### config.mk
export PLATFORM = ihp-sg13g2
export DESIGN_NAME = arbitro_jogadores_flat
export DESIGN_NICKNAME = d
export VERILOG_FILES = /design/src/rtl/arbitro_jogadores_if.sv /design/src/rtl/arbitro_jogadores.sv /design/src/flat_wrapper.sv
export SDC_FILE = /design/constraint.sdc
export NUM_CORES = 1
export LEC_CHECK = 0
export BUFFER_PORTS_ARGS = -buffer_cell sg13g2_buf_2
export CAP_MARGIN = 15
export CORE_MARGIN = 17
export CORE_UTILIZATION = 40
export DETAILED_ROUTE_END_ITERATION = 6
export REMOVE_ABC_BUFFERS = 1
export SYNTH_ARGS = -nofsm -noshare
export SYNTH_HDL_FRONTEND = slang
export SYNTH_SLANG_ARGS = --single-unit
### constraint.sdc
create_clock -name clock -period 1.7 [get_ports clock]
set_input_delay 0.255 -clock clock [delete_from_list [all_inputs] [get_ports clock]]
set_output_delay 0.255 -clock clock [all_outputs]
set_load 0.02 [all_outputs]
### src/rtl/arbitro_jogadores_if.sv
// Buzzer arbiter bus: round control and button inputs toward the arbiter,
// grant/winner/lockout reporting back toward the game control unit.
interface arbitro_jogadores_if #(
  parameter int N_JOG = 4,
  parameter int L_BOT = 4,
  parameter int W_ID  = $clog2(N_JOG)
);
  logic                     inicia_rodada;
  logic                     habilita;
  logic                     reabre;
  logic [N_JOG*L_BOT-1:0]   botoes;
  logic                     fez_jogada;
  logic [L_BOT-1:0]         jogada;
  logic [W_ID-1:0]          vencedor;
  logic                     vencedor_valido;
  logic [N_JOG-1:0]         bloqueados;
  logic                     queimou;
  logic                     todos_bloqueados;
  logic [3:0]               db_estado;

  // Control-unit side: drives the round and the buttons, watches the result
  modport master (
    output inicia_rodada, habilita, reabre, botoes,
    input  fez_jogada, jogada, vencedor, vencedor_valido,
           bloqueados, queimou, todos_bloqueados, db_estado
  );

  // Arbiter side
  modport slave (
    input  inicia_rodada, habilita, reabre, botoes,
    output fez_jogada, jogada, vencedor, vencedor_valido,
           bloqueados, queimou, todos_bloqueados, db_estado
  );
endinterface

### src/rtl/arbitro_jogadores.sv
// Multi-player buzzer arbiter. Grants the single answer slot to the first
// fresh press inside the answer window, breaks ties round-robin, and locks
// out players who press before the window opens or who already answered.
module arbitro_jogadores #(
  parameter int N_JOG = 4,
  parameter int L_BOT = 4,
  parameter int W_ID  = $clog2(N_JOG)
) (
  input logic                clock,
  input logic                reset,
  arbitro_jogadores_if.slave bus
);

  typedef enum logic [3:0] {
    OCIOSO    = 4'd0,
    ARMADO    = 4'd1,
    DISPUTA   = 4'd2,
    CONCEDIDO = 4'd3
  } estado_t;

  estado_t            estado_q, estado_d;
  logic [W_ID-1:0]    ponteiro_q, ponteiro_d;
  logic [N_JOG-1:0]   anterior_q, anterior_d;
  logic [N_JOG-1:0]   bloqueados_q, bloqueados_d;
  logic               vencedor_valido_q, vencedor_valido_d;
  logic [W_ID-1:0]    vencedor_q, vencedor_d;
  logic [L_BOT-1:0]   jogada_q, jogada_d;
  logic               fez_jogada_q, fez_jogada_d;
  logic               queimou_q, queimou_d;

  logic [N_JOG-1:0]   nivel;
  logic [N_JOG-1:0]   ed;
  logic [N_JOG-1:0]   candidatos;
  logic               achou;
  logic [W_ID-1:0]    escolhido;
  logic [W_ID-1:0]    proximo;
  logic [L_BOT-1:0]   jogada_escolhida;

  // Per-player press level and rising edge; a held button yields only one edge
  always_comb begin
    nivel = '0;
    for (int p = 0; p < N_JOG; p++) begin
      nivel[p] = |bus.botoes[p*L_BOT +: L_BOT];
    end
    ed         = nivel & ~anterior_q;
    anterior_d = nivel;
  end

  // Round-robin pick among eligible edges, scanning from the fairness pointer
  always_comb begin
    int idx;
    int sel;
    candidatos = ed & ~bloqueados_q;
    achou      = 1'b0;
    sel        = 0;
    for (int i = 0; i < N_JOG; i++) begin
      idx = int'(ponteiro_q) + i;
      if (idx >= N_JOG) begin
        idx = idx - N_JOG;
      end
      if (!achou && candidatos[idx]) begin
        achou = 1'b1;
        sel   = idx;
      end
    end
    escolhido        = W_ID'(sel);
    proximo          = (sel == N_JOG - 1) ? '0 : W_ID'(sel + 1);
    jogada_escolhida = bus.botoes[sel*L_BOT +: L_BOT];
  end

  // Round FSM: new-round pulse overrides everything, then per-state handling
  always_comb begin
    estado_d          = estado_q;
    ponteiro_d        = ponteiro_q;
    bloqueados_d      = bloqueados_q;
    vencedor_valido_d = vencedor_valido_q;
    vencedor_d        = vencedor_q;
    jogada_d          = jogada_q;
    fez_jogada_d      = 1'b0;
    queimou_d         = 1'b0;

    if (bus.inicia_rodada) begin
      estado_d          = ARMADO;
      bloqueados_d      = '0;
      vencedor_valido_d = 1'b0;
    end else begin
      case (estado_q)
        OCIOSO: begin
          estado_d = OCIOSO;
        end
        ARMADO: begin
          if (|ed) begin
            bloqueados_d = bloqueados_q | ed;
            queimou_d    = 1'b1;
          end
          if (bus.habilita) begin
            estado_d = DISPUTA;
          end
        end
        DISPUTA: begin
          if (achou) begin
            vencedor_d              = escolhido;
            jogada_d                = jogada_escolhida;
            fez_jogada_d            = 1'b1;
            vencedor_valido_d       = 1'b1;
            bloqueados_d[escolhido] = 1'b1;
            ponteiro_d              = proximo;
            estado_d                = CONCEDIDO;
          end else if (!bus.habilita) begin
            estado_d = OCIOSO;
          end
        end
        CONCEDIDO: begin
          if (bus.reabre) begin
            vencedor_valido_d = 1'b0;
            estado_d          = bus.habilita ? DISPUTA : OCIOSO;
          end
        end
        default: begin
          estado_d = OCIOSO;
        end
      endcase
    end
  end

  // State and output registers, cleared asynchronously by the active-low reset
  always_ff @(posedge clock or negedge reset) begin
    if (!reset) begin
      estado_q          <= OCIOSO;
      ponteiro_q        <= '0;
      anterior_q        <= '0;
      bloqueados_q      <= '0;
      vencedor_valido_q <= 1'b0;
      vencedor_q        <= '0;
      jogada_q          <= '0;
      fez_jogada_q      <= 1'b0;
      queimou_q         <= 1'b0;
    end else begin
      estado_q          <= estado_d;
      ponteiro_q        <= ponteiro_d;
      anterior_q        <= anterior_d;
      bloqueados_q      <= bloqueados_d;
      vencedor_valido_q <= vencedor_valido_d;
      vencedor_q        <= vencedor_d;
      jogada_q          <= jogada_d;
      fez_jogada_q      <= fez_jogada_d;
      queimou_q         <= queimou_d;
    end
  end

  assign bus.fez_jogada       = fez_jogada_q;
  assign bus.jogada           = jogada_q;
  assign bus.vencedor         = vencedor_q;
  assign bus.vencedor_valido  = vencedor_valido_q;
  assign bus.bloqueados       = bloqueados_q;
  assign bus.queimou          = queimou_q;
  assign bus.todos_bloqueados = &bloqueados_q;
  assign bus.db_estado        = estado_q;

endmodule
### src/flat_wrapper.sv
// flat-port wrapper written by rule: the top's interface ports become plain ports
module arbitro_jogadores_flat 
#(
  parameter int N_JOG = 4,
  parameter int L_BOT = 4,
  parameter int W_ID  = $clog2(N_JOG)
)
  (clock, reset, bus_inicia_rodada, bus_habilita, bus_reabre, bus_botoes, bus_fez_jogada, bus_jogada, bus_vencedor, bus_vencedor_valido, bus_bloqueados, bus_queimou, bus_todos_bloqueados, bus_db_estado);
  arbitro_jogadores_if #(.N_JOG(N_JOG), .L_BOT(L_BOT), .W_ID(W_ID)) bus_i ();
  input logic clock;
  input logic reset;
  input wire logic [$bits(bus_i.inicia_rodada)-1:0] bus_inicia_rodada;
  input wire logic [$bits(bus_i.habilita)-1:0] bus_habilita;
  input wire logic [$bits(bus_i.reabre)-1:0] bus_reabre;
  input wire logic [$bits(bus_i.botoes)-1:0] bus_botoes;
  output wire logic [$bits(bus_i.fez_jogada)-1:0] bus_fez_jogada;
  output wire logic [$bits(bus_i.jogada)-1:0] bus_jogada;
  output wire logic [$bits(bus_i.vencedor)-1:0] bus_vencedor;
  output wire logic [$bits(bus_i.vencedor_valido)-1:0] bus_vencedor_valido;
  output wire logic [$bits(bus_i.bloqueados)-1:0] bus_bloqueados;
  output wire logic [$bits(bus_i.queimou)-1:0] bus_queimou;
  output wire logic [$bits(bus_i.todos_bloqueados)-1:0] bus_todos_bloqueados;
  output wire logic [$bits(bus_i.db_estado)-1:0] bus_db_estado;
  assign bus_i.inicia_rodada = bus_inicia_rodada;
  assign bus_i.habilita = bus_habilita;
  assign bus_i.reabre = bus_reabre;
  assign bus_i.botoes = bus_botoes;
  assign bus_fez_jogada = bus_i.fez_jogada;
  assign bus_jogada = bus_i.jogada;
  assign bus_vencedor = bus_i.vencedor;
  assign bus_vencedor_valido = bus_i.vencedor_valido;
  assign bus_bloqueados = bus_i.bloqueados;
  assign bus_queimou = bus_i.queimou;
  assign bus_todos_bloqueados = bus_i.todos_bloqueados;
  assign bus_db_estado = bus_i.db_estado;
  arbitro_jogadores #(.N_JOG(N_JOG), .L_BOT(L_BOT), .W_ID(W_ID)) u_core (.clock(clock), .reset(reset), .bus(bus_i));
endmodule
**Word level (Yosys, flattened, before mapping)**

Cells that the tools add are included.
Widths: inputs -> output; s select.

- Register bits after elaboration: 23
- Input port bits: 21
- Output and inout port bits: 18
- Logic and storage cells: 111

- Add/sub/neg operators: 8
- Magnitude comparators: 10
- Eq/ne operators: 9
- Shift operators: 1
- Multiplexer cells: 48
- Bitwise operators: 7
- Reduce and logical (&&, ||, !) cells: 19

Operators by type and width:

| cell | count |
|---|---|
| $mux 32 | 8 |
| $lt 32x4->1 const B | 4 |
| $ge 32x4->1 const B | 3 |
| $sub 32x4->32 const B | 3 |
| $eq 32x3->1 const B | 1 |
| $mux 4 | 8 |
| $shiftx 16x32->4 | 1 |
| $mux 1 | 22 |
| $reduce_or 4->1 | 5 |
| $pmux 4 s3 | 1 |
| $reduce_and 3->1 | 4 |
| $and 4x4->4 | 2 |
| $bmux 1 s2 | 4 |
| $eq 4x2->1 const B | 2 |
| $not 4->4 | 2 |
| $or 4x4->4 | 2 |
| $pmux 4 s2 | 1 |
| $add 2x2->3 const B | 2 |
| $ne 3x2->1 const B | 2 |
| $ne 3x3->1 const B | 2 |
| $reduce_bool 3->1 | 2 |
| $eq 4x1->1 const B | 1 |
| $logic_and 1x1->1 | 4 |
| $mux 2 | 2 |
| 12 further kinds | 14 |

**Depth between registers and ports, before layout**

Gate-level depths: netlist of run 1.

- Depth after elaboration: 24
- Depth in mapped cells: 8

**Least setup slack after synthesis of run 1**

No wires, ideal clock.

- Kind: input-to-reg
- From: in bus_botoes[6]
- To: reg u_core.jogada_q[0] (netlist: u_core.bus.jogada[0])
- Data arrival time: 1214 ps
- Required time: 1577 ps
- Setup slack: 363 ps
- Cell stages on the path: 8
- Cells stage by stage: or4_1 > buf_4 > and2_1 > a221oi_1 > nand2_1 > buf_4 > a221oi_1 > nor3_1

- Longest elaborated chain between the ends: 17
- Elaborated cells on any way between the ends: 31
- Those cells by class: shift (1); mux (20); bitwise (2); reduce/logical (8)

RTL lines:

| item | RTL line | RTL |
|---|---|---|
| start, declared | flat_wrapper.sv:15 | `input wire logic [$bits(bus_i.botoes)-1:0] bus_botoes;` |
| $reduce_or 4->1 (*) | arbitro_jogadores.sv:43 | `nivel[p] = \|bus.botoes[p*L_BOT +: L_BOT];` |
| named net u_core.anterior_d[1] | arbitro_jogadores.sv:23 | `logic [N_JOG-1:0] anterior_q, anterior_d;` |
| $and 4x4->4 (*) | arbitro_jogadores.sv:45 | `ed = nivel & ~anterior_q;` |
| $and 4x4->4 (*) | arbitro_jogadores.sv:53 | `candidatos = ed & ~bloqueados_q;` |
| $bmux 1 s2 | arbitro_jogadores.sv:61 | `if (!achou && candidatos[idx]) begin` |
| $mux 1 (not written as such) (2 in a row) | arbitro_jogadores.sv:61 |  |
| $mux 1 | arbitro_jogadores.sv:61 |  |
| $logic_not 1->1 | arbitro_jogadores.sv:61 |  |
| $logic_and 1x1->1 | arbitro_jogadores.sv:61 |  |
| $mux 1 | arbitro_jogadores.sv:61 |  |
| $logic_not 1->1 | arbitro_jogadores.sv:61 |  |
| $logic_and 1x1->1 | arbitro_jogadores.sv:61 |  |
| $mux 1 | arbitro_jogadores.sv:61 |  |
| $logic_not 1->1 | arbitro_jogadores.sv:61 |  |
| $logic_and 1x1->1 | arbitro_jogadores.sv:61 |  |
| $mux 32 or $mux 1 (tied branches) | arbitro_jogadores.sv:61 |  |
| $shiftx 16x32->4 or $reduce_and 3->1 (tied branches) | n/a |  |
| end signal, assigned | arbitro_jogadores.sv:145 | `jogada_q <= jogada_d;` |
| end, declared | arbitro_jogadores.sv:27 | `logic [L_BOT-1:0] jogada_q, jogada_d;` |

Mark *: on every way through the listed nets, which the timed path passes. The rest lies on a longest branch. The select of a mux whose other input is x is not followed.
A chain may end at the register's enable or synchronous reset.

**Worst setup path in the final report of run 1**

- From: in bus_botoes[6]
- To: reg u_core.jogada_q[3] (netlist: u_core.bus.jogada[3])

- Longest elaborated chain between the ends: 17
- Elaborated cells on any way between the ends: 31
- Those cells by class: shift (1); mux (20); bitwise (2); reduce/logical (8)

RTL lines:

| item | RTL line |
|---|---|
| $reduce_or 4->1 (*) | arbitro_jogadores.sv:43 |
| $and 4x4->4 (*) | arbitro_jogadores.sv:45 |
| $and 4x4->4 (*) | arbitro_jogadores.sv:53 |
| $bmux 1 s2 | arbitro_jogadores.sv:61 |
| $mux 1 (not written as such) (2 in a row) | arbitro_jogadores.sv:61 |
| $mux 1 | arbitro_jogadores.sv:61 |
| $logic_not 1->1 | arbitro_jogadores.sv:61 |
| $logic_and 1x1->1 | arbitro_jogadores.sv:61 |
| $mux 1 | arbitro_jogadores.sv:61 |
| $logic_not 1->1 | arbitro_jogadores.sv:61 |
| $logic_and 1x1->1 | arbitro_jogadores.sv:61 |
| $mux 1 | arbitro_jogadores.sv:61 |
| $logic_not 1->1 | arbitro_jogadores.sv:61 |
| $logic_and 1x1->1 | arbitro_jogadores.sv:61 |
| $mux 32 or $mux 1 (tied branches) | arbitro_jogadores.sv:61 |
| $shiftx 16x32->4 or $reduce_and 3->1 (tied branches) | n/a |

Every way passes the cells marked *; elsewhere a longest branch is shown, timed or not. The select of a mux whose other input is x is not followed.

==> report_table.html, run 1 <==
<table>
<tr><th>Metric</th><th>Value</th></tr>
<tr><th colspan="2">Status</th></tr>
<tr><td>Status</td><td>finished clean</td></tr>
<tr><th colspan="2">Min path</th></tr>
<tr><td>Type of the most critical hold path</td><td>in2reg</td></tr>
<tr><th colspan="2">Yosys</th></tr>
<tr><td>Number of distinct standard cells referenced by the synthesized netlist</td><td>31</td></tr>
<tr><td>Sequential area share after synthesis</td><td>45.6%</td></tr>
<tr><td>FF+latch count, synth</td><td>21</td></tr>
<tr><td>Syn. warnings</td><td>1</td></tr>
<tr><td>Synthesized instance count</td><td>149</td></tr>
<tr><td>Leading area contributor after synthesis</td><td>sg13g2_dfrbpq_1</td></tr>
<tr><td>Post-synth design cell area</td><td>2260 um2</td></tr>
<tr><td>Area share of the largest cell type after synthesis</td><td>45.6%</td></tr>
<tr><td>Ranking of synthesized cells by area</td><td>sg13g2_dfrbpq_1 46%, sg13g2_a221oi_1 7.7%, sg13g2_nor2b_1 6.0%, sg13g2_o21ai_1 6.0%, sg13g2_nor2_1 5.8%</td></tr>
<tr><td>Mean area per synthesized cell</td><td>15.1 um2</td></tr>
<tr><th colspan="2">Clock tree</th></tr>
<tr><td>Number of levels the H-tree was split into</td><td>2</td></tr>
<tr><td>Clock-pin slew on the worst setup and hold paths</td><td>0.04 ns</td></tr>
<tr><td>TritonCTS clock tree</td><td>built</td></tr>
<tr><td>Worst-skew pair later-pin latency</td><td>0.20 ns</td></tr>
<tr><td>Clk buf depth</td><td>2</td></tr>
<tr><td>Number of CTS-inserted buffers</td><td>5</td></tr>
<tr><td>Hold_buf cts</td><td>0</td></tr>
<tr><td>Post-CTS Repair Setup Buffers</td><td>0</td></tr>
<tr><td>Clock tree sinks</td><td>21</td></tr>
<tr><td>Post-cts gate resize count</td><td>0</td></tr>
<tr><td>Clock root buffer</td><td>sg13g2_buf_4</td></tr>
<tr><th colspan="2">Pwr</th></tr>
<tr><td>Cell Pwr Density</td><td>440 nW/um2</td></tr>
<tr><td>Leakage</td><td>178 nW</td></tr>
<tr><td>Power Total</td><td>1.18 mW</td></tr>
<tr><td>Peak supply drop</td><td>3500 uV</td></tr>
<tr><th colspan="2">Worst setup path</th></tr>
<tr><td>CP max stage delay</td><td>0.28 ns</td></tr>
<tr><td>Critical path buffer and inverter count</td><td>2</td></tr>
<tr><td>Endpoint of the worst setup timing path</td><td>u_core.bus.jogada[3]</td></tr>
<tr><td>Required time reported for the critical path endpoint</td><td>1.77 ns</td></tr>
<tr><td>Reg2reg setup slack</td><td>0.28 ns</td></tr>
<tr><td>Critical Path Source</td><td>bus_botoes[6]</td></tr>
<tr><td>Class of the most critical setup path</td><td>in2reg</td></tr>
<tr><td>Cell type of the slowest stage on the worst timing path</td><td>sg13g2_or4_1</td></tr>
<tr><td>Largest fanout on the critical path</td><td>8</td></tr>
<tr><td>Total number of cells along the worst setup path</td><td>8</td></tr>
<tr><td>Worst r2r dst</td><td>u_core.bus.jogada[3]</td></tr>
<tr><td>Critical Path, Cell by Cell</td><td>buf_2, or4_1, and2_1, a221oi_1, nand2_1, buf_1, a221oi_1, nor3_1</td></tr>
<tr><td>Startpoint of the worst register-to-register path</td><td>u_core.bus.bloqueados[3]</td></tr>
<tr><td>Cell repeated most along the worst path</td><td>sg13g2_a221oi_1</td></tr>
<tr><td>Cell depth of the worst flop-to-flop path</td><td>7</td></tr>
<tr><td>Sort of element at the end of the critical path</td><td>register</td></tr>
<tr><td>Cell family contributing the most delay on the critical path</td><td>simple AND/OR/NAND/NOR gates</td></tr>
<tr><td>Type of element launching the critical path</td><td>input pin</td></tr>
<tr><td>Data arrival time of the critical path</td><td>1.53 ns</td></tr>
<tr><th colspan="2">STA</th></tr>
<tr><td>Final-report max-slew violation count</td><td>0</td></tr>
<tr><td>Post-route clock period utilization</td><td>86.0%</td></tr>
<tr><td>Unrepaired setup endpoints after global routing</td><td>false</td></tr>
<tr><td>Final clock skew</td><td>0.00700 ns</td></tr>
<tr><td>Fin Setup TNS</td><td>0 ns</td></tr>
<tr><td>Worst setup margin</td><td>0.238 ns</td></tr>
<tr><td>Pins over their fanout limit</td><td>0</td></tr>
<tr><td>Final setup violation count</td><td>0</td></tr>
<tr><td>Worst slew margin relative to its limit</td><td>89.0%</td></tr>
<tr><td>Highest attainable clock frequency</td><td>684 MHz</td></tr>
<tr><td>Final-report hold violation count</td><td>0</td></tr>
<tr><td>Shortest clock period the worst path allows after layout</td><td>1.46 ns</td></tr>
<tr><td>Transition time of the tightest slew-check pin</td><td>0.276 ns</td></tr>
<tr><th colspan="2">GRT</th></tr>
<tr><td>Final global-route overflow total</td><td>0</td></tr>
<tr><td>Metal4 layer usage reported by global route</td><td>0%</td></tr>
<tr><td>Global-route wire length before repair</td><td>8580 um</td></tr>
<tr><td>Layer with the highest usage after global routing</td><td>Metal2</td></tr>
<tr><td>GR Metal3 Demand/Resource</td><td>10.2%</td></tr>
<tr><td>Gr usage total</td><td>6.58%</td></tr>
<tr><td>Antenna violations before repair</td><td>0</td></tr>
<tr><td>Number of global-route vias before repair</td><td>1341</td></tr>
<tr><td>Largest net degree at the start of global routing</td><td>9</td></tr>
<tr><td>GR Layer Usage Metal2</td><td>17.1%</td></tr>
<tr><th colspan="2">Placement</th></tr>
<tr><td>Number of placed instances, taps included</td><td>189</td></tr>
<tr><td>Detailed Place HPWL</td><td>4340 um</td></tr>
<tr><td>Routability Congestion</td><td>0.572</td></tr>
<tr><td>Buffers on Ports</td><td>36</td></tr>
<tr><td>Place WS</td><td>0.0889 ns</td></tr>
<tr><th colspan="2">Floorplan</th></tr>
<tr><td>Initial core utilization</td><td>42.2%</td></tr>
<tr><td>Chip Height</td><td>109 um</td></tr>
<tr><td>Tap Count</td><td>0</td></tr>
<tr><td>Width of the die</td><td>109 um</td></tr>
<tr><td>Die area</td><td>11900 um2</td></tr>
<tr><td>Core Footprint</td><td>5340 um2</td></tr>
<tr><td>Placement Rows</td><td>19</td></tr>
<tr><td>Ports</td><td>39</td></tr>
<tr><th colspan="2">Detailed routing</th></tr>
<tr><td>Metal3 wire length</td><td>2460 um</td></tr>
<tr><td>Average wire per cell in the routed design</td><td>27.1 um</td></tr>
<tr><td>Via total after detailed routing</td><td>1315</td></tr>
<tr><td>Remaining antenna violation count after routing</td><td>0</td></tr>
<tr><td>Number of optimization iterations in the first detailed-route pass</td><td>4</td></tr>
<tr><td>DRC Markers</td><td>0</td></tr>
<tr><td>Via density per instance</td><td>6.68</td></tr>
<tr><td>DRT Metal2 WL</td><td>2610 um</td></tr>
<tr><td>Routed length on Metal4</td><td>267 um</td></tr>
<tr><td>Number of DRC markers after the initial detailed-route iteration</td><td>91</td></tr>
<tr><td>Total wire length after detailed routing</td><td>5340 um</td></tr>
<tr><th colspan="2">Final layout</th></tr>
<tr><td>Count of filler cells inserted in the layout</td><td>319</td></tr>
<tr><td>Area Growth Syn to Fin</td><td>19.0%</td></tr>
<tr><td>Count of nets after finishing</td><td>217</td></tr>
<tr><td>Final instance count without filler cells</td><td>197</td></tr>
<tr><td>Antenna Diode Count</td><td>0</td></tr>
<tr><td>Utilization after layout</td><td>50.3%</td></tr>
<tr><td>Ratio of cells with drive above 1 in the final layout</td><td>23.4%</td></tr>
<tr><th colspan="2">Job</th></tr>
<tr><td>Max Cap Viol</td><td>0</td></tr>
</table>
-- cells in the final DEF (no fill, tap or decap) --
cell | Yosys | layout
sg13g2_and4_2 | 1 | 1
sg13g2_nand2b_1 | 1 | 1
sg13g2_buf_1 | 3 | 9
sg13g2_a22oi_1 | 2 | 2
sg13g2_nand2_1 | 11 | 11
sg13g2_a21o_1 | 2 | 2
sg13g2_or2_1 | 2 | 2
sg13g2_nor2b_2 | 1 | 1
sg13g2_nor2_1 | 18 | 18
sg13g2_tielo | 1 | 2
sg13g2_o21ai_1 | 15 | 15
sg13g2_xnor2_1 | 1 | 1
sg13g2_nand3_1 | 3 | 3
sg13g2_buf_4 | 2 | 5
sg13g2_and3_1 | 1 | 1
sg13g2_buf_2 | 1 | 36
sg13g2_nor2b_1 | 15 | 15
sg13g2_nor4_1 | 1 | 1
sg13g2_inv_2 | 1 | 1
sg13g2_a21o_2 | 1 | 1
sg13g2_nand4_1 | 1 | 1
sg13g2_and4_1 | 1 | 1
sg13g2_nor3_1 | 6 | 6
sg13g2_and2_1 | 2 | 2
sg13g2_inv_1 | 7 | 10
sg13g2_or4_1 | 3 | 3
sg13g2_nor4_2 | 1 | 1
sg13g2_nand3b_1 | 1 | 1
sg13g2_a21oi_1 | 11 | 11
sg13g2_a221oi_1 | 12 | 12
sg13g2_dfrbpq_1 | 21 | 21
-- state kept, by name, summed over array words and instances, names as in the netlist, 2 cells and up --
signal and count:
u_core.anterior_q 4, u_core.bus.bloqueados 4, u_core.bus.db_estado 2, u_core.bus.jogada 4, u_core.bus.vencedor 2, u_core.ponteiro_q 2
-- layer usage --
| layer | part of all wire [%] | up-vias |
|---|---|---|
| Metal3 | 46 | 52 |
| Metal4 | 5.0 | 2 |
| Metal1 | - | 643 |
| Metal2 | 49 | 618 |
| Metal5 | 0.17 | - |
-- how the worst min path moves through the flow --
stage                                 from                      end  depth (start not counted)
global route             bus_inicia_rodada  u_core.bus.db_estado[1]                          2
global placement    u_core.bus.vencedor[1]   u_core.bus.vencedor[1]                          2
detailed placement  u_core.bus.vencedor[1]   u_core.bus.vencedor[1]                          2
floorplan             u_core.ponteiro_q[1]     u_core.ponteiro_q[1]                          2
CTS                      bus_inicia_rodada  u_core.bus.db_estado[1]                          2
finish                   bus_inicia_rodada  u_core.bus.db_estado[1]                          2
-- area by class of cell --
cell class                 count  area (um2)  area share (%)
multi-input combinational    113        1120            41.6
sequential                    21        1030            38.3
inverter                       8        45.4            1.69
timing repair buffer          45         392            14.6
clock buffer                   5        72.6            2.70
tie                            2        14.5           0.541
clock inverter                 3        16.3           0.608
-- cells by family (layout without fill, tap and decap cells) --
kind of cell / count (synthesis) / count (layout) / synth area share [%]
other: 1 / 2 / 0.322
xor gates and xnor gates: 1 / 1 / 0.643
DFF: 21 / 21 / 45.6
AOI/OAI and AO/OA: 43 / 43 / 20.9
buffers and inverters: 14 / 61 / 4.66
and+or+nand+nor: 69 / 69 / 27.9
-- power breakdown --
group / switching (mW) / internal (mW)
combinational: 0.114 / 0.0801
sequential: 0.0269 / 0.735
clock: 0.113 / 0.114
-- Yosys cell counts, drive strengths merged --
library cell and number:
and2 2, tielo 1, and3 1, nor4 2, and4 2, dfrbpq 21
nand3b 1, or2 2, o21ai 15, nor3 6, nor2b 16, nand3 3
or4 3, nand4 1, nand2 11, a221oi 12, nor2 18, a21o 3
inv 8, nand2b 1, a22oi 2, xnor2 1, a21oi 11, buf 6
-- per-stage QoR --
step,cell area (um2),hold slack (ns)
finish,2690,0.201
global route,2690,0.189
CTS,2690,0.196
detailed placement,2600,0.277
global placement,2600,0.277
floorplan,2200,0.301
Note: power is estimated with default switching activity, not from simulation.
==> run 2, diff against run 1 <==
Settings changed: CTS_CLUSTER_DIAMETER set to 200, PLACE_DENSITY set to 0.66.
Clock period 1.7 ns to 1.2 ns, I/O delays scaled along.
==> run 2 against run 1 <==
Compared with the run above: the run now ends with negative setup slack unresolved; sequential power rose by 42%; critical path depth did not move; non-clock buffer count rose by 55; hold slack got worse by 0.070 ns; largest cell class unchanged; highest routed layer is now Metal4.
==> report_table.html, run 2 (synthesis results as in run 1) <==
<table>
<tr><th>Metric</th><th>Value</th></tr>
<tr><th colspan="2">Placement</th></tr>
<tr><td>Detailed Place HPWL</td><td>4800 um (+11%)</td></tr>
<tr><td>Buffers on Ports</td><td>36 (unchanged)</td></tr>
<tr><td>Routability Congestion</td><td>0.553 (-3.3%)</td></tr>
<tr><th colspan="2">STA</th></tr>
<tr><td>Transition time of the tightest slew-check pin</td><td>0.237 ns (-0.0389 ns)</td></tr>
<tr><td>Post-route clock period utilization</td><td>112%</td></tr>
<tr><td>Final-report max-slew violation count</td><td>0 (unchanged)</td></tr>
<tr><td>Final-report hold violation count</td><td>0 (unchanged)</td></tr>
<tr><td>Final clock skew</td><td>0.00568 ns (-0.00132 ns)</td></tr>
<tr><td>Unrepaired setup endpoints after global routing</td><td>true</td></tr>
<tr><td>Worst slew margin relative to its limit</td><td>90.6% (+1.6 points)</td></tr>
<tr><td>Highest attainable clock frequency</td><td>746 MHz</td></tr>
<tr><td>Shortest clock period the worst path allows after layout</td><td>1.34 ns</td></tr>
<tr><td>Worst setup margin</td><td>-0.140 ns (-0.379 ns)</td></tr>
<tr><td>Final setup violation count</td><td>10 (+10)</td></tr>
<tr><td>Pins over their fanout limit</td><td>0 (unchanged)</td></tr>
<tr><th colspan="2">Pwr</th></tr>
<tr><td>Fraction of power consumed by the clock network</td><td>19.3% (about the same)</td></tr>
<tr><td>Combinational power share</td><td>18.8% (+2.4 points)</td></tr>
<tr><td>Power Total</td><td>1.74 mW (+47%)</td></tr>
<tr><td>Peak supply drop</td><td>4020 uV (+15%)</td></tr>
<tr><td>Leakage</td><td>151 nW (-15%)</td></tr>
<tr><td>Net switching component of the power</td><td>0.391 mW (+54%)</td></tr>
<tr><td>Share of power burned in registers</td><td>61.9% (-2.5 points)</td></tr>
<tr><td>Switching portion of total power</td><td>22.5% (+1.0 points)</td></tr>
<tr><td>Cell Pwr Density</td><td>543 nW/um2 (+23%)</td></tr>
<tr><td>Cell Int Power</td><td>1.35 mW (+45%)</td></tr>
<tr><th colspan="2">Clock tree</th></tr>
<tr><td>Clock-pin slew on the worst setup and hold paths</td><td>0.05 ns (about the same)</td></tr>
<tr><td>Clk buf depth</td><td>2 (unchanged)</td></tr>
<tr><td>Clock root buffer</td><td>sg13g2_buf_4</td></tr>
<tr><td>TritonCTS clock tree</td><td>built</td></tr>
<tr><td>Hold_buf cts</td><td>0 (unchanged)</td></tr>
<tr><td>Number of levels the H-tree was split into</td><td>2 (unchanged)</td></tr>
<tr><td>Worst-skew pair later-pin latency</td><td>0.19 ns (about the same)</td></tr>
<tr><td>Clock tree sinks</td><td>21 (unchanged)</td></tr>
<tr><td>Number of CTS-inserted buffers</td><td>5 (unchanged)</td></tr>
<tr><th colspan="2">Detailed routing</th></tr>
<tr><td>Number of optimization iterations in the first detailed-route pass</td><td>4 (unchanged)</td></tr>
<tr><td>Via density per instance</td><td>5.97 (-11%)</td></tr>
<tr><td>Total wire length after detailed routing</td><td>6130 um (+15%)</td></tr>
<tr><td>Number of DRC markers after the initial detailed-route iteration</td><td>139 (+53%)</td></tr>
<tr><td>DRT Metal2 WL</td><td>3200 um (+23%)</td></tr>
<tr><td>Average wire per cell in the routed design</td><td>24.3 um (-10%)</td></tr>
<tr><td>DRC Markers</td><td>0 (unchanged)</td></tr>
<tr><td>Via total after detailed routing</td><td>1504 (+14%)</td></tr>
<tr><td>Routed length on Metal4</td><td>360 um (+35%)</td></tr>
<tr><td>Remaining antenna violation count after routing</td><td>0 (unchanged)</td></tr>
<tr><td>Metal3 wire length</td><td>2570 um (+4.3%)</td></tr>
<tr><th colspan="2">Worst setup path</th></tr>
<tr><td>Data arrival time of the critical path</td><td>1.41 ns (-0.12 ns)</td></tr>
<tr><td>Type of element launching the critical path</td><td>input pin</td></tr>
<tr><td>Largest fanout on the critical path</td><td>8 (unchanged)</td></tr>
<tr><td>Required time reported for the critical path endpoint</td><td>1.27 ns (-0.50 ns)</td></tr>
<tr><td>Sort of element at the end of the critical path</td><td>register</td></tr>
<tr><td>Class of the most critical setup path</td><td>in2reg</td></tr>
<tr><th colspan="2">Final layout</th></tr>
<tr><td>Commonest cells after routing, fill and taps aside</td><td>57 x sg13g2_buf_1, 39 x sg13g2_buf_2, 20 x sg13g2_dfrbpq_1</td></tr>
<tr><td>Antenna Diode Count</td><td>0 (unchanged)</td></tr>
<tr><td>Utilization after layout</td><td>59.9% (+9.6 points)</td></tr>
<tr><td>Commonest non-fill, non-tap cell in the layout</td><td>sg13g2_buf_1</td></tr>
<tr><td>Area Growth Syn to Fin</td><td>41.7%</td></tr>
<tr><td>Count of filler cells inserted in the layout</td><td>299 (-6.3%)</td></tr>
<tr><td>Count of nets after finishing</td><td>272 (+25%)</td></tr>
<tr><td>Ratio of cells with drive above 1 in the final layout</td><td>23.8% (+0.46 points)</td></tr>
<tr><th colspan="2">Floorplan</th></tr>
<tr><td>Placement Rows</td><td>19 (unchanged)</td></tr>
<tr><td>Width of the die</td><td>109 um (unchanged)</td></tr>
<tr><td>Chip Height</td><td>109 um (unchanged)</td></tr>
<tr><td>Initial core utilization</td><td>42.2% (unchanged)</td></tr>
<tr><td>Ports</td><td>39 (unchanged)</td></tr>
<tr><td>Core Footprint</td><td>5340 um2 (unchanged)</td></tr>
<tr><td>Tap Count</td><td>0 (unchanged)</td></tr>
<tr><td>Die area</td><td>11900 um2 (unchanged)</td></tr>
<tr><th colspan="2">Min path</th></tr>
<tr><td>Type of the most critical hold path</td><td>in2reg</td></tr>
<tr><th colspan="2">GRT</th></tr>
<tr><td>Antenna violations before repair</td><td>0 (unchanged)</td></tr>
<tr><td>Number of global-route vias before repair</td><td>1512 (+13%)</td></tr>
<tr><td>Largest net degree at the start of global routing</td><td>9 (unchanged)</td></tr>
<tr><td>Final global-route overflow total</td><td>0 (unchanged)</td></tr>
<tr><td>Gr usage total</td><td>7.11% (+0.52 points)</td></tr>
<tr><td>Global-route wire length before repair</td><td>9450 um (+10%)</td></tr>
<tr><th colspan="2">Status</th></tr>
<tr><td>Violations in the final reports</td><td>negative setup slack</td></tr>
<tr><td>Status</td><td>finished, violations left</td></tr>
<tr><th colspan="2">Job</th></tr>
<tr><td>Max Cap Viol</td><td>0 (unchanged)</td></tr>
</table>
run 2: cell count changes in the layout (fill, tap and decap cells not counted), moves of 2 or more:
cell	change
sg13g2_buf_1	+48
sg13g2_buf_2	+3
sg13g2_buf_8	+2
sg13g2_nand2_1	-2
sg13g2_nand2_2	+2
sg13g2_nor2_1	-3
sg13g2_nor2_2	+3
run 2: power groups by stage:
stage | Combinational [mW] | Clock [mW] | Sequential (mW)
2_1_floorplan | 0.115 | 0 | 1.12
3_3_place_gp | 0.302 | 0 | 1.08
3_5_place_dp | 0.313 | 0 | 1.08
4_1_cts | 0.316 | 0.342 | 1.08
5_1_grt | 0.358 | 0.369 | 1.08
6_report | 0.326 | 0.336 | 1.08
run 2: repair_timing:
item	CTS	global route
hold endpoints to repair	0	0
gates resized for setup	7	7
endpoints found under the setup margin	8	11
pin swaps	8	21
setup buffers	3	5
run 2: layout make-up:
class / instances / area (um2) / area share, %
timing repair buffer: 100 / 875 / 27.3
inverter: 8 / 45.4 / 1.42
multi-input combinational: 113 / 1140 / 35.8
clock buffer: 5 / 72.6 / 2.27
sequential: 21 / 1030 / 32.2
tie: 2 / 14.5 / 0.454
clock inverter: 3 / 16.3 / 0.510
run 2: layer usage:
metal	vias to the layer above	track usage (%)	part of all wire, %
Metal1	755	-	-
Metal2	686	18.7	52
Metal3	63	10.4	42
Metal4	0	0.565	5.9
Metal5	-	0	0
run 2: final timing paths:
check                                             from                      end  slack (ns)  depth (start not counted)
worst max-delay path                     bus_botoes[6]     u_core.bus.jogada[1]       -0.14                          8
worst min-delay path                 bus_inicia_rodada  u_core.bus.db_estado[1]        0.13                          2
max in group asynchronous                        reset     u_core.bus.jogada[0]        0.70                          2
worst max register to register    u_core.anterior_q[3]     u_core.bus.jogada[1]       -0.12                          8
worst min register to register  u_core.bus.vencedor[0]   u_core.bus.vencedor[0]        0.31                          2
min in group asynchronous                        reset   u_core.bus.vencedor[1]        0.21                          1
run 2: critical path: stages:
cell and delay, ns:
sg13g2_buf_2 0.06, sg13g2_or4_1 0.24, sg13g2_and2_1 0.12, sg13g2_a221oi_1 0.25, sg13g2_nand2_1 0.17, sg13g2_buf_8 0.12, sg13g2_a221oi_1 0.19, sg13g2_nor3_1 0.08
run 2: per-stage QoR:
step / instance area [um2] / TNS, ns / hold WS [ns] / std cells / setup WS (ns)
after CTS: 3110 / -0.0493 / 0.123 / 248 / -0.0177
after floorplan: 2200 / -0.604 / 0.233 / 144 / -0.121
final: 3200 / -0.716 / 0.131 / 252 / -0.140
after global placement: 2960 / -1.54 / 0.281 / 237 / -0.179
after detailed placement: 2960 / -2.05 / 0.279 / 237 / -0.236
after global routing: 3200 / -1.06 / 0.120 / 252 / -0.151
==> run 3, diff against run 2 <==
Settings changed: PLACE_DENSITY 0.66 to not set, PLACE_DENSITY_LB_ADDON set to 0.25.
==> run 3 against run 2 <==
Compared with the run above: the flow still finishes with violations (negative setup slack); clock power barely moved; highest routed layer is now Metal5; via count rose by 4.5%; worst setup slack improved by 0.12 ns; wire length fell by 2.1%; largest power group unchanged; global-route usage rose by 0.24 points; register-to-register slack improved by 0.097 ns; total power fell by 0.19%; final cell count rose by 1.2%; critical endpoint is now u_core.bus.jogada[0].
==> report_table.html, run 3 (synthesis results as in run 1) <==
<table>
<tr><th>Metric</th><th>Value</th></tr>
<tr><th colspan="2">Status</th></tr>
<tr><td>Violations in the final reports</td><td>negative setup slack</td></tr>
<tr><td>Status</td><td>finished, violations left</td></tr>
<tr><th colspan="2">Clock tree</th></tr>
<tr><td>Clock tree sinks</td><td>21 (unchanged)</td></tr>
<tr><td>Clock root buffer</td><td>sg13g2_buf_4</td></tr>
<tr><td>TritonCTS clock tree</td><td>built</td></tr>
<tr><td>Worst-skew pair later-pin latency</td><td>0.20 ns (about the same)</td></tr>
<tr><td>Clock-pin slew on the worst setup and hold paths</td><td>0.05 ns (about the same)</td></tr>
<tr><td>Clk buf depth</td><td>2 (unchanged)</td></tr>
<tr><td>Hold_buf cts</td><td>0 (unchanged)</td></tr>
<tr><td>Number of levels the H-tree was split into</td><td>2 (unchanged)</td></tr>
<tr><td>Number of CTS-inserted buffers</td><td>5 (unchanged)</td></tr>
<tr><th colspan="2">Placement</th></tr>
<tr><td>Place WS</td><td>-0.206 ns (+0.0303 ns)</td></tr>
<tr><td>Buffers on Ports</td><td>36 (unchanged)</td></tr>
<tr><td>Number of placed instances, taps included</td><td>237 (unchanged)</td></tr>
<tr><td>Detailed Place HPWL</td><td>4770 um (-0.56%)</td></tr>
<tr><td>Routability Congestion</td><td>0.598 (+8.2%)</td></tr>
<tr><th colspan="2">Detailed routing</th></tr>
<tr><td>Via density per instance</td><td>6.16 (+3.2%)</td></tr>
<tr><td>Metal3 wire length</td><td>2570 um (+0.12%)</td></tr>
<tr><td>Number of DRC markers after the initial detailed-route iteration</td><td>159 (+14%)</td></tr>
<tr><td>Number of optimization iterations in the first detailed-route pass</td><td>4 (unchanged)</td></tr>
<tr><td>Remaining antenna violation count after routing</td><td>0 (unchanged)</td></tr>
<tr><td>Average wire per cell in the routed design</td><td>23.5 um (-3.2%)</td></tr>
<tr><td>Routed length on Metal4</td><td>467 um (+30%)</td></tr>
<tr><td>Via total after detailed routing</td><td>1571 (+4.5%)</td></tr>
<tr><td>DRT Metal2 WL</td><td>2960 um (-7.5%)</td></tr>
<tr><td>DRC Markers</td><td>0 (unchanged)</td></tr>
<tr><td>Total wire length after detailed routing</td><td>6000 um (-2.1%)</td></tr>
<tr><th colspan="2">STA</th></tr>
<tr><td>Final-report hold violation count</td><td>0 (unchanged)</td></tr>
<tr><td>Transition time of the tightest slew-check pin</td><td>0.236 ns (-0.000524 ns)</td></tr>
<tr><td>Worst setup margin</td><td>-0.0230 ns (+0.117 ns)</td></tr>
<tr><td>Worst slew margin relative to its limit</td><td>90.6% (about the same)</td></tr>
<tr><td>Pins over their fanout limit</td><td>0 (unchanged)</td></tr>
<tr><td>Final setup violation count</td><td>3 (-7)</td></tr>
<tr><td>Final-report max-slew violation count</td><td>0 (unchanged)</td></tr>
<tr><td>Unrepaired setup endpoints after global routing</td><td>true</td></tr>
<tr><td>Highest attainable clock frequency</td><td>818 MHz (+9.6%)</td></tr>
<tr><td>Shortest clock period the worst path allows after layout</td><td>1.22 ns (-0.117 ns)</td></tr>
<tr><td>Post-route clock period utilization</td><td>102% (-9.8 points)</td></tr>
<tr><td>Final clock skew</td><td>0.00772 ns (+0.00204 ns)</td></tr>
<tr><th colspan="2">Floorplan</th></tr>
<tr><td>Chip Height</td><td>109 um (unchanged)</td></tr>
<tr><td>Core Footprint</td><td>5340 um2 (unchanged)</td></tr>
<tr><td>Width of the die</td><td>109 um (unchanged)</td></tr>
<tr><td>Placement Rows</td><td>19 (unchanged)</td></tr>
<tr><td>Tap Count</td><td>0 (unchanged)</td></tr>
<tr><td>Ports</td><td>39 (unchanged)</td></tr>
<tr><td>Die area</td><td>11900 um2 (unchanged)</td></tr>
<tr><td>Initial core utilization</td><td>42.2% (unchanged)</td></tr>
<tr><th colspan="2">Final layout</th></tr>
<tr><td>Utilization after layout</td><td>60.4% (+0.58 points)</td></tr>
<tr><td>Antenna Diode Count</td><td>0 (unchanged)</td></tr>
<tr><td>Area Growth Syn to Fin</td><td>43.1%</td></tr>
<tr><td>Commonest cells after routing, fill and taps aside</td><td>60 x sg13g2_buf_1, 36 x sg13g2_buf_2, 18 x sg13g2_dfrbpq_1</td></tr>
<tr><td>Ratio of cells with drive above 1 in the final layout</td><td>25.5% (+1.7 points)</td></tr>
<tr><td>Final instance count without filler cells</td><td>255 (+1.2%)</td></tr>
<tr><td>Combined area of the multi-input logic cells</td><td>1160 um2 (+0.95%)</td></tr>
<tr><td>Count of filler cells inserted in the layout</td><td>302 (+1.0%)</td></tr>
<tr><td>Count of nets after finishing</td><td>275 (+1.1%)</td></tr>
<tr><td>Commonest non-fill, non-tap cell in the layout</td><td>sg13g2_buf_1</td></tr>
<tr><td>FF/Latch Area</td><td>1030 um2 (+0.35%)</td></tr>
<tr><th colspan="2">GRT</th></tr>
<tr><td>Largest net degree at the start of global routing</td><td>9 (unchanged)</td></tr>
<tr><td>Global-route wire length before repair</td><td>9660 um (+2.2%)</td></tr>
<tr><td>Gr usage total</td><td>7.35% (+0.24 points)</td></tr>
<tr><td>Number of global-route vias before repair</td><td>1520 (+0.53%)</td></tr>
<tr><td>Final global-route overflow total</td><td>0 (unchanged)</td></tr>
<tr><td>Antenna violations before repair</td><td>0 (unchanged)</td></tr>
<tr><th colspan="2">Pwr</th></tr>
<tr><td>Cell Pwr Density</td><td>537 nW/um2 (-1.1%)</td></tr>
<tr><td>Leakage</td><td>148 nW (-2.2%)</td></tr>
<tr><td>Peak supply drop</td><td>7060 uV (+76%)</td></tr>
<tr><th colspan="2">Min path</th></tr>
<tr><td>Hold Crit Start</td><td>bus_inicia_rodada</td></tr>
<tr><td>Type of the most critical hold path</td><td>in2reg</td></tr>
<tr><th colspan="2">Worst setup path</th></tr>
<tr><td>Startpoint of the worst register-to-register path</td><td>u_core.bus.bloqueados[1]</td></tr>
<tr><td>Sort of element at the end of the critical path</td><td>register</td></tr>
<tr><td>Type of element launching the critical path</td><td>register</td></tr>
<tr><td>Critical Path Source</td><td>u_core.bus.bloqueados[1]</td></tr>
<tr><td>Largest fanout on the critical path</td><td>5 (-3)</td></tr>
<tr><td>Class of the most critical setup path</td><td>reg2reg</td></tr>
<tr><td>Required time reported for the critical path endpoint</td><td>1.27 ns (about the same)</td></tr>
<tr><td>Data arrival time of the critical path</td><td>1.29 ns (-0.12 ns)</td></tr>
<tr><th colspan="2">Job</th></tr>
<tr><td>Max Cap Viol</td><td>0 (unchanged)</td></tr>
</table>
==> run 3: cell types whose count changed in the layout (fill, tap and decap cells not counted) <==
cell,delta
sg13g2_buf_16,-1
sg13g2_and2_1,-1
sg13g2_a21o_1,-1
sg13g2_buf_2,-3
sg13g2_dfrbpq_1,-2
sg13g2_and2_2,+1
sg13g2_buf_1,+3
sg13g2_dfrbpq_2,+2
sg13g2_nor3_1,-1
sg13g2_a21o_2,+1
sg13g2_buf_4,+3
sg13g2_buf_8,+1
sg13g2_nor3_2,+1
==> run 3: layout make-up <==
cell class	instances	share of cell area, %
sequential	21	32.0
multi-input combinational	113	35.8
timing repair buffer	103	27.6
inverter	8	1.40
tie	2	0.449
clock inverter	3	0.506
clock buffer	5	2.25
==> run 3: worst max-delay path: stages, from the launching register on <==
cell,delay [ns]
sg13g2_dfrbpq_2,0.20
sg13g2_nor2_2,0.11
sg13g2_buf_1,0.10
sg13g2_a22oi_1,0.08
sg13g2_a21o_2,0.17
sg13g2_inv_2,0.03
sg13g2_nand3_1,0.08
sg13g2_buf_4,0.11
sg13g2_a221oi_1,0.13
sg13g2_nor3_1,0.09
==> run 3: report_power, final <==
group / total [mW] / internal, mW / switching, mW
combinational: 0.327 / 0.146 / 0.181
sequential: 1.07 / 1.04 / 0.0330
clock: 0.333 / 0.161 / 0.172
total: 1.73 / 1.35 / 0.386
==> run 3: path summary, 6_finish.rpt <==
check                                             endpoint  slack (ns)  cells after the start
worst min-delay path            u_core.bus.vencedor_valido        0.12                      2
min in group asynchronous       u_core.bus.vencedor_valido        0.22                      1
worst min register to register      u_core.bus.vencedor[1]        0.29                      2
worst max register to register        u_core.bus.jogada[0]       -0.02                      9
max in group asynchronous             u_core.anterior_q[1]        0.67                      2
worst max-delay path                  u_core.bus.jogada[0]       -0.02                      9
==> run 3: per-stage QoR <==
stage	area, um2	power, mW	hold slack (ns)	TNS (ns)
2_1_floorplan	2200	1.23	0.233	-0.604
3_3_place_gp	2970	1.38	0.278	-1.53
3_5_place_dp	2970	1.39	0.287	-1.98
4_1_cts	3120	1.73	0.116	-0.0208
5_1_grt	3230	1.81	0.116	-0.607
6_report	3230	1.73	0.123	-0.0530
==> run 3: routing by layer <==
| layer | vias to the layer above | part of all wire (%) | global-route usage [%] |
|---|---|---|---|
| Metal4 | 2 | 7.8 | 0.686 |
| Metal3 | 78 | 43 | 10.9 |
| Metal5 | - | 0.083 | 0 |
| Metal1 | 764 | - | - |
| Metal2 | 727 | 49 | 19.0 |
==> run 3: repair_timing <==
action	in CTS	in global routing
pin swaps	10	10
endpoints found under the setup margin	10	11
setup buffers	6	6
gates resized for setup	6	11
